$ cat config.mk
export PLATFORM = asap7
export DESIGN_NAME = if_stage
export DESIGN_NICKNAME = d
export VERILOG_FILES = /design/src/rtl/cpu_pkg.sv /design/src/rtl/if_id_reg.sv /design/src/rtl/if_stage.sv
export SDC_FILE = /design/constraint.sdc
export NUM_CORES = 1
export LEC_CHECK = 0
export BUFFER_PORTS_ARGS = -buffer_cell BUFx4_ASAP7_75t_R
export CAP_MARGIN = 10
export CORE_UTILIZATION = 58
export CORNER = TC
export DETAILED_ROUTE_END_ITERATION = 16
export MAX_ROUTING_LAYER = M5
export PLACE_DENSITY = 0.8
export SLEW_MARGIN = 40
export SYNTH_ARGS = -nofsm -noshare
export SYNTH_HDL_FRONTEND = slang
export SYNTH_HIERARCHICAL = 1
export SYNTH_MINIMUM_KEEP_SIZE = 0
export SYNTH_SLANG_ARGS = --single-unit
$ cat constraint.sdc
# times in ps, capacitances in fF
create_clock -name clk -period 450 [get_ports clk]
set_input_delay 45 -clock clk [delete_from_list [all_inputs] [get_ports clk]]
set_output_delay 45 -clock clk [all_outputs]
set_load 2 [all_outputs]
$ cat src/rtl/cpu_pkg.sv
// Shared definitions for the 16-bit CPU pipeline: widths, the bubble word and
// the fetch-stage state encoding.
package cpu_pkg;
  localparam int          CPU_PC_W = 16;
  localparam logic [15:0] CPU_NOP  = 16'h0000;
  localparam logic [3:0]  OP_HLT   = 4'hF;

  typedef enum logic [1:0] {FETCH, HOLD, DRAIN, HALTED} if_state_t;

  function automatic logic is_hlt(input logic [15:0] w);
    return w[15:12] == OP_HLT;
  endfunction
endpackage

$ cat src/rtl/if_id_reg.sv
// IF/ID pipeline register. Priority: flush > hold > load; with none of them
// asserted the register drains to a bubble so each word is presented once.
module if_id_reg import cpu_pkg::*; #(
  parameter int          PC_W      = CPU_PC_W,
  parameter logic [15:0] NOP_INSTR = CPU_NOP
) (
  input  logic            clk,
  input  logic            rst_n,
  input  logic            flush,
  input  logic            hold,
  input  logic            load,
  input  logic [15:0]     d_instr,
  input  logic [PC_W-1:0] d_pc_plus1,
  output logic [15:0]     instr,
  output logic [PC_W-1:0] pc_plus1,
  output logic            valid
);
  logic [15:0]     instr_q, instr_d;
  logic [PC_W-1:0] pc1_q, pc1_d;
  logic            valid_q, valid_d;

  always_comb begin
    instr_d = instr_q;
    pc1_d   = pc1_q;
    valid_d = valid_q;
    if (flush) begin
      instr_d = NOP_INSTR;
      valid_d = 1'b0;
    end else if (!hold) begin
      if (load) begin
        instr_d = d_instr;
        pc1_d   = d_pc_plus1;
        valid_d = 1'b1;
      end else begin
        instr_d = NOP_INSTR;
        valid_d = 1'b0;
      end
    end
  end

  always_ff @(posedge clk or negedge rst_n) begin
    if (!rst_n) begin
      instr_q <= NOP_INSTR;
      pc1_q   <= '0;
      valid_q <= 1'b0;
    end else begin
      instr_q <= instr_d;
      pc1_q   <= pc1_d;
      valid_q <= valid_d;
    end
  end

  assign instr    = instr_q;
  assign pc_plus1 = pc1_q;
  assign valid    = valid_q;
endmodule

$ cat src/rtl/if_stage.sv
// Instruction-fetch stage: owns the PC, runs the variable-latency imem
// handshake, and feeds the IF/ID register with stall, redirect and halt handling.
module if_stage import cpu_pkg::*; #(
  parameter int              PC_W      = CPU_PC_W,
  parameter logic [PC_W-1:0] RESET_PC  = '0,
  parameter logic [15:0]     NOP_INSTR = CPU_NOP
) (
  input  logic            clk,
  input  logic            rst_n,
  input  logic            stall,
  input  logic            branch_taken,
  input  logic [PC_W-1:0] branch_target,
  output logic            imem_rd,
  output logic [PC_W-1:0] imem_addr,
  input  logic            imem_rdy,
  input  logic [15:0]     imem_data,
  output logic [15:0]     instr,
  output logic [PC_W-1:0] pc_plus1,
  output logic            valid,
  output logic            halted
);
  if_state_t       state_q, state_d;
  logic [PC_W-1:0] pc_q, pc_d;
  logic [PC_W-1:0] drain_addr_q, drain_addr_d;
  logic [15:0]     skid_q, skid_d;
  logic            flush, load;
  logic [15:0]     load_word;

  always_ff @(posedge clk or negedge rst_n) begin
    if (!rst_n) begin
      state_q      <= FETCH;
      pc_q         <= RESET_PC;
      drain_addr_q <= '0;
      skid_q       <= NOP_INSTR;
    end else begin
      state_q      <= state_d;
      pc_q         <= pc_d;
      drain_addr_q <= drain_addr_d;
      skid_q       <= skid_d;
    end
  end

  always_comb begin
    state_d      = state_q;
    pc_d         = pc_q;
    drain_addr_d = drain_addr_q;
    skid_d       = skid_q;
    case (state_q)
      FETCH: begin
        if (branch_taken) begin
          // Redirect wins over any response (including a HLT) this cycle.
          pc_d = branch_target;
          if (!imem_rdy) begin
            state_d      = DRAIN;
            drain_addr_d = pc_q;
          end
        end else if (imem_rdy) begin
          if (stall) begin
            state_d = HOLD;
            skid_d  = imem_data;
          end else begin
            pc_d = pc_q + 1'b1;
            if (is_hlt(imem_data)) state_d = HALTED;
          end
        end
      end
      HOLD: begin
        if (branch_taken) begin
          pc_d    = branch_target;
          state_d = FETCH;
        end else if (!stall) begin
          pc_d    = pc_q + 1'b1;
          state_d = is_hlt(skid_q) ? HALTED : FETCH;
        end
      end
      DRAIN: begin
        // Old request stays on the bus until it completes; its data is dropped.
        if (branch_taken) pc_d = branch_target;
        if (imem_rdy) state_d = FETCH;
      end
      HALTED: state_d = HALTED;
      default: state_d = FETCH;
    endcase
  end

  always_comb begin
    imem_rd   = 1'b0;
    imem_addr = pc_q;
    flush     = 1'b0;
    load      = 1'b0;
    load_word = imem_data;
    halted    = 1'b0;
    case (state_q)
      FETCH: begin
        imem_rd = rst_n;
        flush   = branch_taken;
        load    = imem_rdy && !stall;
      end
      HOLD: begin
        flush     = branch_taken;
        load      = !stall;
        load_word = skid_q;
      end
      DRAIN: begin
        imem_rd   = rst_n;
        imem_addr = drain_addr_q;
        flush     = branch_taken;
      end
      HALTED: halted = 1'b1;
      default: halted = 1'b0;
    endcase
  end

  if_id_reg #(.PC_W(PC_W), .NOP_INSTR(NOP_INSTR)) u_if_id (
    .clk        (clk),
    .rst_n      (rst_n),
    .flush      (flush),
    .hold       (stall),
    .load       (load),
    .d_instr    (load_word),
    .d_pc_plus1 (pc_q + 1'b1),
    .instr      (instr),
    .pc_plus1   (pc_plus1),
    .valid      (valid)
  );
endmodule

## Yosys cells after proc, flatten, opt, wreduce, memory -nomap -nowiden

Cells that the tools add are included.

| storage, ports and cells | value |
|---|---|
| logic and storage cells | 63 |
| register bits | 83 |
| output and inout port bits | 51 |

| operators by class | value |
|---|---|
| reductions and logical operators | 11 |
| multiplexer cells | 28 |
| bitwise operators | 4 |
| add/sub/neg operators | 1 |
| equality and inequality tests | 12 |

Operators by type and width:

| kind | count |
|---|---|
| $mux W16 | 10 |
| $pmux W16 S3 | 1 |
| $mux W2 | 9 |
| $add A16 B1 Y16 const B | 1 |
| $ne A3 B3 Y1 const B | 3 |
| $reduce_and A3 Y1 | 3 |
| $eq A4 B4 Y1 const B | 2 |
| $pmux W2 S4 | 1 |
| $mux W1 | 6 |
| $reduce_and A5 Y1 | 1 |
| $eq A2 B2 Y1 const B | 2 |
| $ne A2 B2 Y1 const B | 2 |
| $ne A4 B4 Y1 const B | 1 |
| $not A1 Y1 | 4 |
| $reduce_and A4 Y1 | 1 |
| $reduce_bool A3 Y1 | 1 |
| $reduce_or A3 Y1 | 1 |
| $eq A2 B1 Y1 const B | 1 |
| $logic_not A2 Y1 | 1 |
| $ne A2 B1 Y1 const B | 1 |
| $pmux W1 S2 | 1 |
| $reduce_or A2 Y1 | 1 |
| $logic_and A1 B1 Y1 | 1 |
| $logic_not A1 Y1 | 1 |

## Logic depth before layout (Yosys ltp)

Gate-level depths: netlist of run 1.

| depth | value |
|---|---|
| depth after elaboration | 6 |
| depth in mapped cells | 9 |

## Cells and area by module

The synthesis of run 1 kept the hierarchy.

Modules (own cells, without submodules):

| module | cells an instance | seq. area each (um^2) | times used | area each (um^2) |
|---|---|---|---|---|
| if_stage | 347 | 18.954 | 1 | 47.443 |
| if_id_reg | 164 | 12.510 | 1 | 23.532 |

## Worst setup path after synthesis of run 1

OpenSTA, ideal clock, no wires.

| path | value |
|---|---|
| kind | reg-to-reg |
| start point | register pc_q[0] |
| end point | register u_if_id.pc1_q[15] (netlist: u_if_id/pc_plus1[15]) |
| library setup time | 8.4 ps |
| arrival time | 336.0 ps |
| data required time | 441.6 ps |
| period minus slack after synthesis | 344.4 ps |
| cell stages (with the launch flop) | 9 |
| slack | 105.6 ps |
| cells stage by stage | DFFASRHQNx1 BUFx6f OR5x1 OR4x1 BUFx6f OR3x2 XOR2x2 OR4x1 OA21x2 |

| on the way | value |
|---|---|
| word-level cells in the longest chain between the ends | 1 |

Ends and longest elaborated chain:

| item | RTL line | text |
|---|---|---|
| from (decl) | if_stage.sv:23 | `logic [PC_W-1:0] pc_q, pc_d;` |
| from (signal assigned) | if_stage.sv:37 | `pc_q <= pc_d;` |
| $add A16 B1 Y16 | if_stage.sv:121 | `.d_pc_plus1 (pc_q + 1'b1),` |
| to (signal assigned) | if_id_reg.sv:48 | `pc1_q <= pc1_d;` |
| to (decl) | if_id_reg.sv:19 | `logic [PC_W-1:0] pc1_q, pc1_d;` |

No other way between the ends.
A chain may end at the register's enable or synchronous reset.

## Final worst setup path of run 1

| path | value |
|---|---|
| start point | register state_q[1] |
| end point | output imem_addr[9] |

| on the way | value |
|---|---|
| word-level cells in the longest chain between the ends | 2 |

Ends and longest elaborated chain:

| item | RTL line | text |
|---|---|---|
| from (decl) | if_stage.sv:22 | `if_state_t state_q, state_d;` |
| from (signal assigned) | if_stage.sv:36 | `state_q <= state_d;` |
| $eq A2 B2 Y1 | if_stage.sv:93 | `case (state_q)` |
| $mux W16 | if_stage.sv:93 |  |
| to (decl) | if_stage.sv:14 | `output logic [PC_W-1:0] imem_addr,` |

No other way between the ends.

==> results.ini, run 1 <==
[run_status]
status = finished clean

[yosys]
ys_warn_count = 33
synth-xor-area-share_pct = 2.71
netlist_area_um2 = 71.0
synth_seq_area_share_pct = 44.3
synth.distinct_cells = 29
syn_area_per_cell_um2 = 0.139
synth_largest_area_cell = DFFASRHQNx1
yosysMostFrequentCell = DFFASRHQNx1
synth_common_cells = DFFASRHQNx1 (83), AO21x1 (46), INVx1 (44)
yosys.area_share.simple_pct = 22.3
synth_fa_ha_area_share_pct = 0
syn_inst = 511
synth_flop_cell = DFFASRHQNx1
synth_comb_area_leader = simple AND/OR/NAND/NOR gates
synth_area_leaders = DFFASRHQNx1 (44%), OA21x2 (6.2%), AO21x1 (5.7%)
synth_compound_area_share_pct = 22.1
synth_top_area_share_pct = 44.3
synthArstFlopShare_pct = 100
ys_ff_latch = 83

[power_and_ir_drop]
switching_share_pct = 38.6
power.net_switching_uw = 437
power_frac_clock_pct = 12.8
total_power_uw = 1130
p_int_uw = 693
comb_power_share_pct = 49.5
power_density_mw_per_mm2 = 13300
vdd_ir_drop_max_v = 0.00637
pwr-share-seq_pct = 37.8
p_leak_uw = 0.0627

[clock_network]
insertion_delay_ps = 64
cts_tree = built
cts_resized = 0
clkTransAtPathRegs_ps = 25
cts_buffer_depth = 2
cts_buffers = 9
clkSinkCount = 83
cts_root_buf = BUFx4
cts_htree_levels = 3

[run]
drv_cap = 0

[placement]
place.gp.congestion = 0.596
place_area_um2 = 82.9
hpwlAfterDp_um = 1040
portBuffers = 87

[hold_path]
hold-path-endpoint = skid_q[9]$_DFFE_PN0P_
min_path_type = primary input to flop
hold_path_startpoint = imem_data[9]
hold_depth = 2

[floorplanning]
dieArea_um2 = 171
core_um2 = 119
start_util_pct = 59.7
rows = 40
ios = 88
die_w_um = 13.1
die_y_um = 13.1

[timing]
hold_violations = 0
clock.fmax_mhz = 2490
rsz0062_at_grt = no
post-route-min-period_ps = 402
finalClockSkew_ps = 4.05
period_share_pct = 89.3
setup_tns_ps = 0
drv_slew = 0
setup_viol = 0
whs_ps = 7.10
worst_pin_slew_ps = 173
slew_headroom_pct = 45.9

[final_layout]
stdcell_area_um2 = 84.9
drive_gt1_share_pct = 34.3
syn2layout_area_growth_pct = 19.6
nets = 696
regArea_um2 = 31.5
nFillCells = 646
diodes = 0
multi_input_area_um2 = 33.5

[routing]
drtIter0Drc = 227
drc = 0
wl_per_cell_um = 1.93
antenna_left = 0
drt-total-wl_um = 1430
dr.pass1.iters = 4
vias = 5172
via_per_inst = 6.95

[setup_path]
r2r_start = pc_q[3]$_DFFE_PN0P_
cp_top_family = buffers and inverters
cp_cell_sequence = INVx1, NAND2x1, BUFx3, AOI21x1, BUFx4
r2r_end = u_if_id/pc_plus1[15]$_DFFE_PN0P_
worstPathRequired_ps = 405
path_class = flop to primary output
endpoint_kind = primary output
arrival_ps = 357
r2r_cells = 6
worstSetupPathDepth = 5
startpoint_type = flop
r2r_slack_ps = 81
cpPeakStageDelay_ps = 95
crit_fanout = 12
crit_buf_inv = 3
slowest_stage = DFFASRHQNx1

[global_routing]
grt_pass1_vias = 4764
grt_pass1_wl_um = 2310
grt_max_degree = 71
grtUsageTotal_pct = 13.8
overflow = 0

-- stage by stage --
step	util (%)	setup slack, ps	std cells
4_1_cts	71.3	49.2	744
3_5_place_dp	69.6	87.1	726
6_report	71.3	48.1	744
2_1_floorplan	-	106	592
5_1_grt	71.3	35.4	744
3_3_place_gp	69.6	92.8	726
-- state kept, by name, indices dropped and copies added (netlist names) --
name              count
u_if_id/instr        16
u_if_id/valid         1
u_if_id/pc_plus1     16
drain_addr_q         16
pc_q                 16
state_q               2
skid_q               16
-- layer usage --
layer	wire [um]	up-vias	GRT usage, %
M7	0	-	-
M6	0	0	-
M5	58	0	3.44
M4	160	62	2.81
M3	657	380	19.2
M2	557	2803	26.9
M1	-	1927	-
-- worst reg2reg max path: stages (launching register included) --
cell and delay, ps:
DFFASRHQNx1 84, OR5x1 71, OR4x1 69, OR3x2 53
XOR2x2 38, OR4x1 17, OA21x2 21
-- worst max path at each step --
stage                                            end  slack, ps                    from
global placement    u_if_id/pc_plus1[15]$_DFFE_PN0P_         93     pc_q[2]$_DFFE_PN0P_
CTS                                     imem_addr[9]         49  state_q[1]$_DFFE_PN0P_
global route                            imem_addr[9]         35  state_q[1]$_DFFE_PN0P_
finish                                  imem_addr[9]         48  state_q[1]$_DFFE_PN0P_
detailed placement  u_if_id/pc_plus1[15]$_DFFE_PN0P_         87     pc_q[3]$_DFFE_PN0P_
floorplan           u_if_id/pc_plus1[15]$_DFFE_PN0P_        106     pc_q[0]$_DFFE_PN0P_
-- timing repair --
| action | 4_1_cts | 5_1_grt |
|---|---|---|
| hold buffers | 2 | 0 |
| setup buffers | 0 | 0 |
| hold endpoints to repair | 13 | 0 |
-- cells in the final DEF, fill, tap and decap left out, drive strengths merged --
master,instances
AOI21,32
OA211,5
AOI22,7
AO21,46
NOR2,43
NAND2,7
XOR2,8
OR2,10
AND4,4
OA21,43
AND3,37
XNOR2,4
BUF,113
OAI21,12
AND2,38
AO22,2
TIEHI,83
DFFASRHQN,83
OR4,20
OR5,2
OR3,14
OAI22,2
INV,49
-- cell type report --
| cell class | count | share of cell area (%) |
|---|---|---|
| inverter | 47 | 2.58 |
| tie | 83 | 4.28 |
| clock inverter | 2 | 0.206 |
| sequential | 83 | 37.1 |
| tap | 80 | 2.75 |
| clock buffer | 14 | 1.98 |
| multi-input combinational | 336 | 39.5 |
| timing repair buffer | 99 | 11.7 |
-- power by group through the flow --
stage	Combinational [uW]	Sequential [uW]	Clock, uW
6_report	559	427	144
5_1_grt	583	433	153
4_1_cts	559	426	146
3_5_place_dp	557	433	0
3_3_place_gp	551	429	0
2_1_floorplan	452	400	0
-- kinds of logic after synthesis --
family,after synthesis
AOI/OAI and AO/OA,149
xor gates and xnor gates,12
buffers and inverters,90
DFF,83
other,2
and+or+nand+nor,175
No activity file was read; power rests on OpenSTA's default activity.
==> run 2: changes to the inputs <==
--- a/config.mk
+++ b/config.mk
@@ -5,8 +5,10 @@
 export SDC_FILE = /design/constraint.sdc
 export NUM_CORES = 1
 export LEC_CHECK = 0
+export ABC_CLOCK_PERIOD_IN_PS = 450
 export BUFFER_PORTS_ARGS = -buffer_cell BUFx4_ASAP7_75t_R
 export CAP_MARGIN = 10
+export CORE_ASPECT_RATIO = 1.1
 export CORE_UTILIZATION = 58
 export CORNER = TC
 export DETAILED_ROUTE_END_ITERATION = 16
==> constraint.sdc (replaced) <==
# times in ps, capacitances in fF
create_clock -name clk -period 450 [get_ports clk]
set_input_delay 90 -clock clk [delete_from_list [all_inputs] [get_ports clk]]
set_output_delay 90 -clock clk [all_outputs]
set_load 2 [all_outputs]
==> run 2 against run 1 <==
Fmax down 5.5%. Combinational power down 1%. Clock power down 6%. Final area down 0.29%. Routed wire length up 0.91%. Critical path type unchanged.
==> results.ini, run 2 (same netlist as run 1, synthesis figures left out) <==
[run_status]
status = finished clean

[timing]
setup_tns_ps = 0
slew_headroom_pct = 49.9
drv_slew = 0
period_share_pct = 94.5
whs_ps = 35.4
worst_pin_slew_ps = 160
rsz0062_at_grt = no
finalClockSkew_ps = 4.60
hold_violations = 0
post-route-min-period_ps = 425
setup_viol = 0
clock.fmax_mhz = 2350

[final_layout]
nets = 694
nFillCells = 676
regArea_um2 = 31.5
multi_input_area_um2 = 33.5
drive_gt1_share_pct = 33.9
stdcell_count = 744
syn2layout_area_growth_pct = 19.2
final_common_cell = BUFx4
diodes = 0
final_cell_mix = BUFx4 (96), DFFASRHQNx1 (83), TIEHIx1 (83), AO21x1 (46), INVx1 (44)

[clock_network]
ctsHoldBuffers = 0
cts_htree_levels = 3
postCtsSetupRepairBufs = 0
clkTransAtPathRegs_ps = 24
cts_root_buf = BUFx4
insertion_delay_ps = 63
cts_buffer_depth = 2
cts_resized = 0
cts_buffers = 9
clkSinkCount = 83
cts_tree = built

[routing]
dr.pass1.iters = 4
drtIter0Drc = 167
drc = 0
vias = 5140
wl_per_cell_um = 1.94
antenna_left = 0
drt-total-wl_um = 1450
via_per_inst = 6.91

[setup_path]
r2r_cells = 6
path_class = flop to primary output
arrival_ps = 335
cpPeakStageDelay_ps = 98
r2r_start = pc_q[1]$_DFFE_PN0P_
slowest_stage = DFFASRHQNx1
startpoint_type = flop
crit_fanout = 11
worstPathRequired_ps = 360
cp_cell_sequence = INVx1, NAND2x1, BUFx3, AOI21x1, BUFx4
r2r_slack_ps = 75
r2r_end = u_if_id/pc_plus1[15]$_DFFE_PN0P_
endpoint_kind = primary output

[hold_path]
min_path_type = primary input to asynchronous set/reset pin

[floorplanning]
core_um2 = 119
die_y_um = 13.6
ios = 88
rows = 42
die_w_um = 12.5
dieArea_um2 = 171
start_util_pct = 59.7

[power_and_ir_drop]
vdd_ir_drop_max_v = 0.00667
p_leak_uw = 0.0623
total_power_uw = 1120
power_density_mw_per_mm2 = 13200

[run]
drv_cap = 0

[global_routing]
gr-usage-m3_pct = 23.2
grt_pass1_wl_um = 2370
grt_max_degree = 48
grt_pass1_vias = 4842
grt.m2_usage_pct = 22.7
m4_usage_pct = 2.13
overflow = 0
top_usage_layer = M3
grtUsageTotal_pct = 13.8

[placement]
place.gp.congestion = 0.571
portBuffers = 87
dpl.cell_count = 730
hpwlAfterDp_um = 1070

run 2: changes by cell type in the layout (fill, tap and decap cells not counted):
| cell | delta |
|---|---|
| BUFx8 | +1 |
| BUFx2 | -3 |
| BUFx3 | +1 |
| INVx3 | +1 |
| BUFx4 | -1 |
| BUFx10 | -1 |
| INVx4 | -2 |
run 2: metal layers:
metal	share of wire, %	routed length [um]
M4	8.7	126
M6	0	0
M2	33	483
M3	54	781
M7	0	0
M5	3.8	55
run 2: worst max-delay path by stage:
stage | startpoint | endpoint
3_3_place_gp | stall | pc_q[1]$_DFFE_PN0P_
2_1_floorplan | pc_q[0]$_DFFE_PN0P_ | u_if_id/pc_plus1[15]$_DFFE_PN0P_
3_5_place_dp | stall | pc_q[1]$_DFFE_PN0P_
5_1_grt | state_q[1]$_DFFE_PN0P_ | imem_addr[1]
6_report | state_q[1]$_DFFE_PN0P_ | imem_addr[1]
4_1_cts | state_q[1]$_DFFE_PN0P_ | imem_addr[1]
run 2: area by class of cell:
| type | count | area share (%) |
|---|---|---|
| clock buffer | 13 | 1.86 |
| clock inverter | 1 | 0.0862 |
| inverter | 47 | 2.58 |
| multi-input combinational | 336 | 39.6 |
| sequential | 83 | 37.2 |
| tap | 84 | 2.90 |
| tie | 83 | 4.29 |
| timing repair buffer | 97 | 11.5 |
run 2: critical path, delay by kind of cell, from the launching register on:
kind            cells  cell delay [ps]
compound gates      1               15
simple gates        1               52
flops               1               98
buf+inv             3              105
run 2: stage by stage:
stage	utilization (%)	cell area (um2)	setup WS (ps)
after global routing	71.2	84.6	10.0
after detailed placement	69.8	83.0	71.8
after global placement	69.8	83.0	74.8
after floorplan	-	74.5	106
after CTS	71.2	84.6	22.6
final	71.2	84.6	24.5
run 2: power breakdown:
group / internal (uW) / switching [uW] / total (uW)
sequential: 334 / 98.4 / 433
clock: 65.1 / 70.6 / 136
combinational: 288 / 264 / 552
==> run 3: changes to the inputs <==
--- a/config.mk
+++ b/config.mk
@@ -5,6 +5,7 @@
 export SDC_FILE = /design/constraint.sdc
 export NUM_CORES = 1
 export LEC_CHECK = 0
+export ABC_AREA = 1
 export ABC_CLOCK_PERIOD_IN_PS = 450
 export BUFFER_PORTS_ARGS = -buffer_cell BUFx4_ASAP7_75t_R
 export CAP_MARGIN = 10
@@ -13,7 +14,7 @@
 export CORNER = TC
 export DETAILED_ROUTE_END_ITERATION = 16
 export MAX_ROUTING_LAYER = M5
-export PLACE_DENSITY = 0.8
+export PLACE_DENSITY = 0.79
 export SLEW_MARGIN = 40
 export SYNTH_ARGS = -nofsm -noshare
 export SYNTH_HDL_FRONTEND = slang
==> run 3 against run 2 <==
Via count decreased by 2.3%. Flip-flop and latch count stayed put. Sequential power decreased by 6.9%. Power increased by 7.5%. Worst hold slack better by 4.5 ps. Clock skew up 0.19 ps. Synthesized area up 7.5%. Count of clock-buffer cells in the layout shrank 1. Critical path depth increased by 2. Largest cell class unchanged.
==> results.ini, run 3 <==
[yosys]
synth_seq_area_share_pct = 41.2
syn_inst = 571
ys_ff_latch = 83
synth_top_area_share_pct = 41.2
syn_area_per_cell_um2 = 0.134
ys_warn_count = 33
synth_area_leaders = DFFASRHQNx1 (41%), OAI21x1 (10%), NAND2x1 (9.5%)
synth_flop_cell = DFFASRHQNx1
synth.distinct_cells = 27
synth_largest_area_cell = DFFASRHQNx1
netlist_area_um2 = 76.3
synth_common_cells = DFFASRHQNx1 (83), NAND2x1 (83), NOR2x1 (78)
synthArstFlopShare_pct = 100

[timing]
hold_violations = 0
post-route-min-period_ps = 431
clock.fmax_mhz = 2320
rsz0062_at_grt = no
setup_viol = 0
finalClockSkew_ps = 4.79
drv_slew = 0
slew_headroom_pct = 46.3
setup_tns_ps = 0
fin_ws_ps = 19.1
worst_pin_slew_ps = 172
period_share_pct = 95.8

[setup_path]
r2r_slack_ps = 100
path_class = flop to primary output
crit_fanout = 32
worstPathRequired_ps = 360
endpoint_kind = primary output
startpoint_type = flop
arrival_ps = 341

[placement]
hpwlAfterDp_um = 1040
place.gp.congestion = 0.609
place_ws_ps = 66.3
portBuffers = 87

[power_and_ir_drop]
power_density_mw_per_mm2 = 13200
p_leak_uw = 0.0615
vdd_ir_drop_max_v = 0.00442

[clock_network]
cts_htree_levels = 3
clkSinkCount = 83
ctsHoldBuffers = 0
cts_root_buf = BUFx4
insertion_delay_ps = 65
cts_buffer_depth = 2
clkTransAtPathRegs_ps = 25
cts_buffers = 9
cts_tree = built

[final_layout]
final_cell_mix = BUFx4 (96), NAND2x1 (83), DFFASRHQNx1 (83), TIEHIx1 (83), NOR2x1 (78)
syn2layout_area_growth_pct = 19.5
drive_gt1_share_pct = 23.6
final_common_cell = BUFx4
nFillCells = 685
finish.utilization_pct = 70.4
nets = 769
diodes = 0

[routing]
wl_per_cell_um = 1.59
drt-total-wl_um = 1310
wl_m4_um = 130
wl_m3_um = 634
drtIter0Drc = 92
drc = 0
antenna_left = 0
vias = 5024
via_per_inst = 6.09
dr.pass1.iters = 3
m2_length_um = 506

[floorplanning]
die_w_um = 12.9
ios = 88
start_util_pct = 58.9
core_um2 = 130
dieArea_um2 = 181
rows = 44
die_y_um = 14.0

[run]
drv_cap = 0

[global_routing]
grt_pass1_wl_um = 2210
grtUsageTotal_pct = 12.1
overflow = 0
grt_max_degree = 44
grt_pass1_vias = 4846

[run_status]
status = finished clean

[hold_path]
min_path_type = primary input to asynchronous set/reset pin

## run 3: cell count changes in the layout (fill, tap and decap cells not counted), sizes merged, moves of 12 or more
| cell | before | now |
|---|---|---|
| AND2 | 38 | 20 |
| AND3 | 37 | 3 |
| AOI21 | 32 | 12 |
| INV | 48 | 87 |
| NAND2 | 7 | 92 |
| NAND3 | 0 | 18 |
| NOR2 | 43 | 82 |
| OA21 | 43 | 16 |
| OAI21 | 12 | 67 |
| OR3 | 14 | 2 |
| OR4 | 20 | 1 |
## run 3: final cells by class
type / instances / area [um2] / area share [%]
Inverter: 83 / 3.83 / 4.20
Clock inverter: 4 / 0.365 / 0.400
Sequential cell: 83 / 31.5 / 34.5
Clock buffer: 12 / 1.50 / 1.65
Tie cell: 83 / 3.63 / 3.98
Timing Repair Buffer: 95 / 9.58 / 10.5
Tap cell: 88 / 2.57 / 2.81
Multi-Input combinational cell: 377 / 38.3 / 42.0
## run 3: final timing paths
kind / startpoint / end / cells past startpoint
setup / recovery: state_q[0]$_DFFE_PN0P_ / imem_addr[11] / 7
hold / removal: rst_n / u_if_id/pc_plus1[9]$_DFFE_PN0P_ / 1
setup reg to reg: state_q[1]$_DFFE_PN0P_ / u_if_id/pc_plus1[9]$_DFFE_PN0P_ / 8
hold reg to reg: u_if_id/pc_plus1[11]$_DFFE_PN0P_ / u_if_id/pc_plus1[11]$_DFFE_PN0P_ / 3
max in group asynchronous: rst_n / u_if_id/instr[7]$_DFFE_PN0P_ / 2
min in group clk: imem_data[0] / skid_q[0]$_DFFE_PN0P_ / 2
## run 3: kinds of logic after synthesis
kind of cell / synth area share [%]
compound gates: 20.3
xor+xnor: 1.68
buf+inv: 8.48
flops: 41.2
other cells: 0.115
simple gates: 28.2
## run 3: worst max-delay path: stages, from the launching register on
cell and delay [ps]:
DFFASRHQNx1 73, INVx2 24, NOR2x1 26, INVx1 15, BUFx3 52, NOR2x1 23
AO21x1 25, BUFx4 27
## run 3: repair_timing
action | 4_1_cts | 5_1_grt
setup endpoints to repair | 16 | 5
cloned | 0 | 0
resized for setup | 0 | 0
setup buffers | 1 | 1
## run 3: per-stage QoR
step / std cells / cell area (um2) / total power, uW / hold WS (ps)
after floorplan: 652 / 79.9 / 923 / 68.8
after global placement: 807 / 89.2 / 1050 / 66.4
final: 825 / 91.2 / 1200 / 39.8
after global routing: 825 / 91.2 / 1250 / 38.4
after detailed placement: 807 / 89.2 / 1060 / 67.3
after CTS: 824 / 91.1 / 1210 / 41.3
## run 3: report_power, final
part	total (uW)	switching [uW]	internal, uW
Combinational	658	360	298
Clock	144	77.2	66.7
Sequential	403	81.1	322
Total	1200	519	686
## run 3: per-layer routing
layer | vias up | share of wire [%] | global-route usage, %
M1 | 2022 | - | -
M3 | 257 | 48 | 18.3
M7 | - | 0 | -
M2 | 2696 | 39 | 21.6
M5 | 0 | 3.1 | 2.60
M6 | 0 | 0 | -
M4 | 49 | 9.9 | 2.93
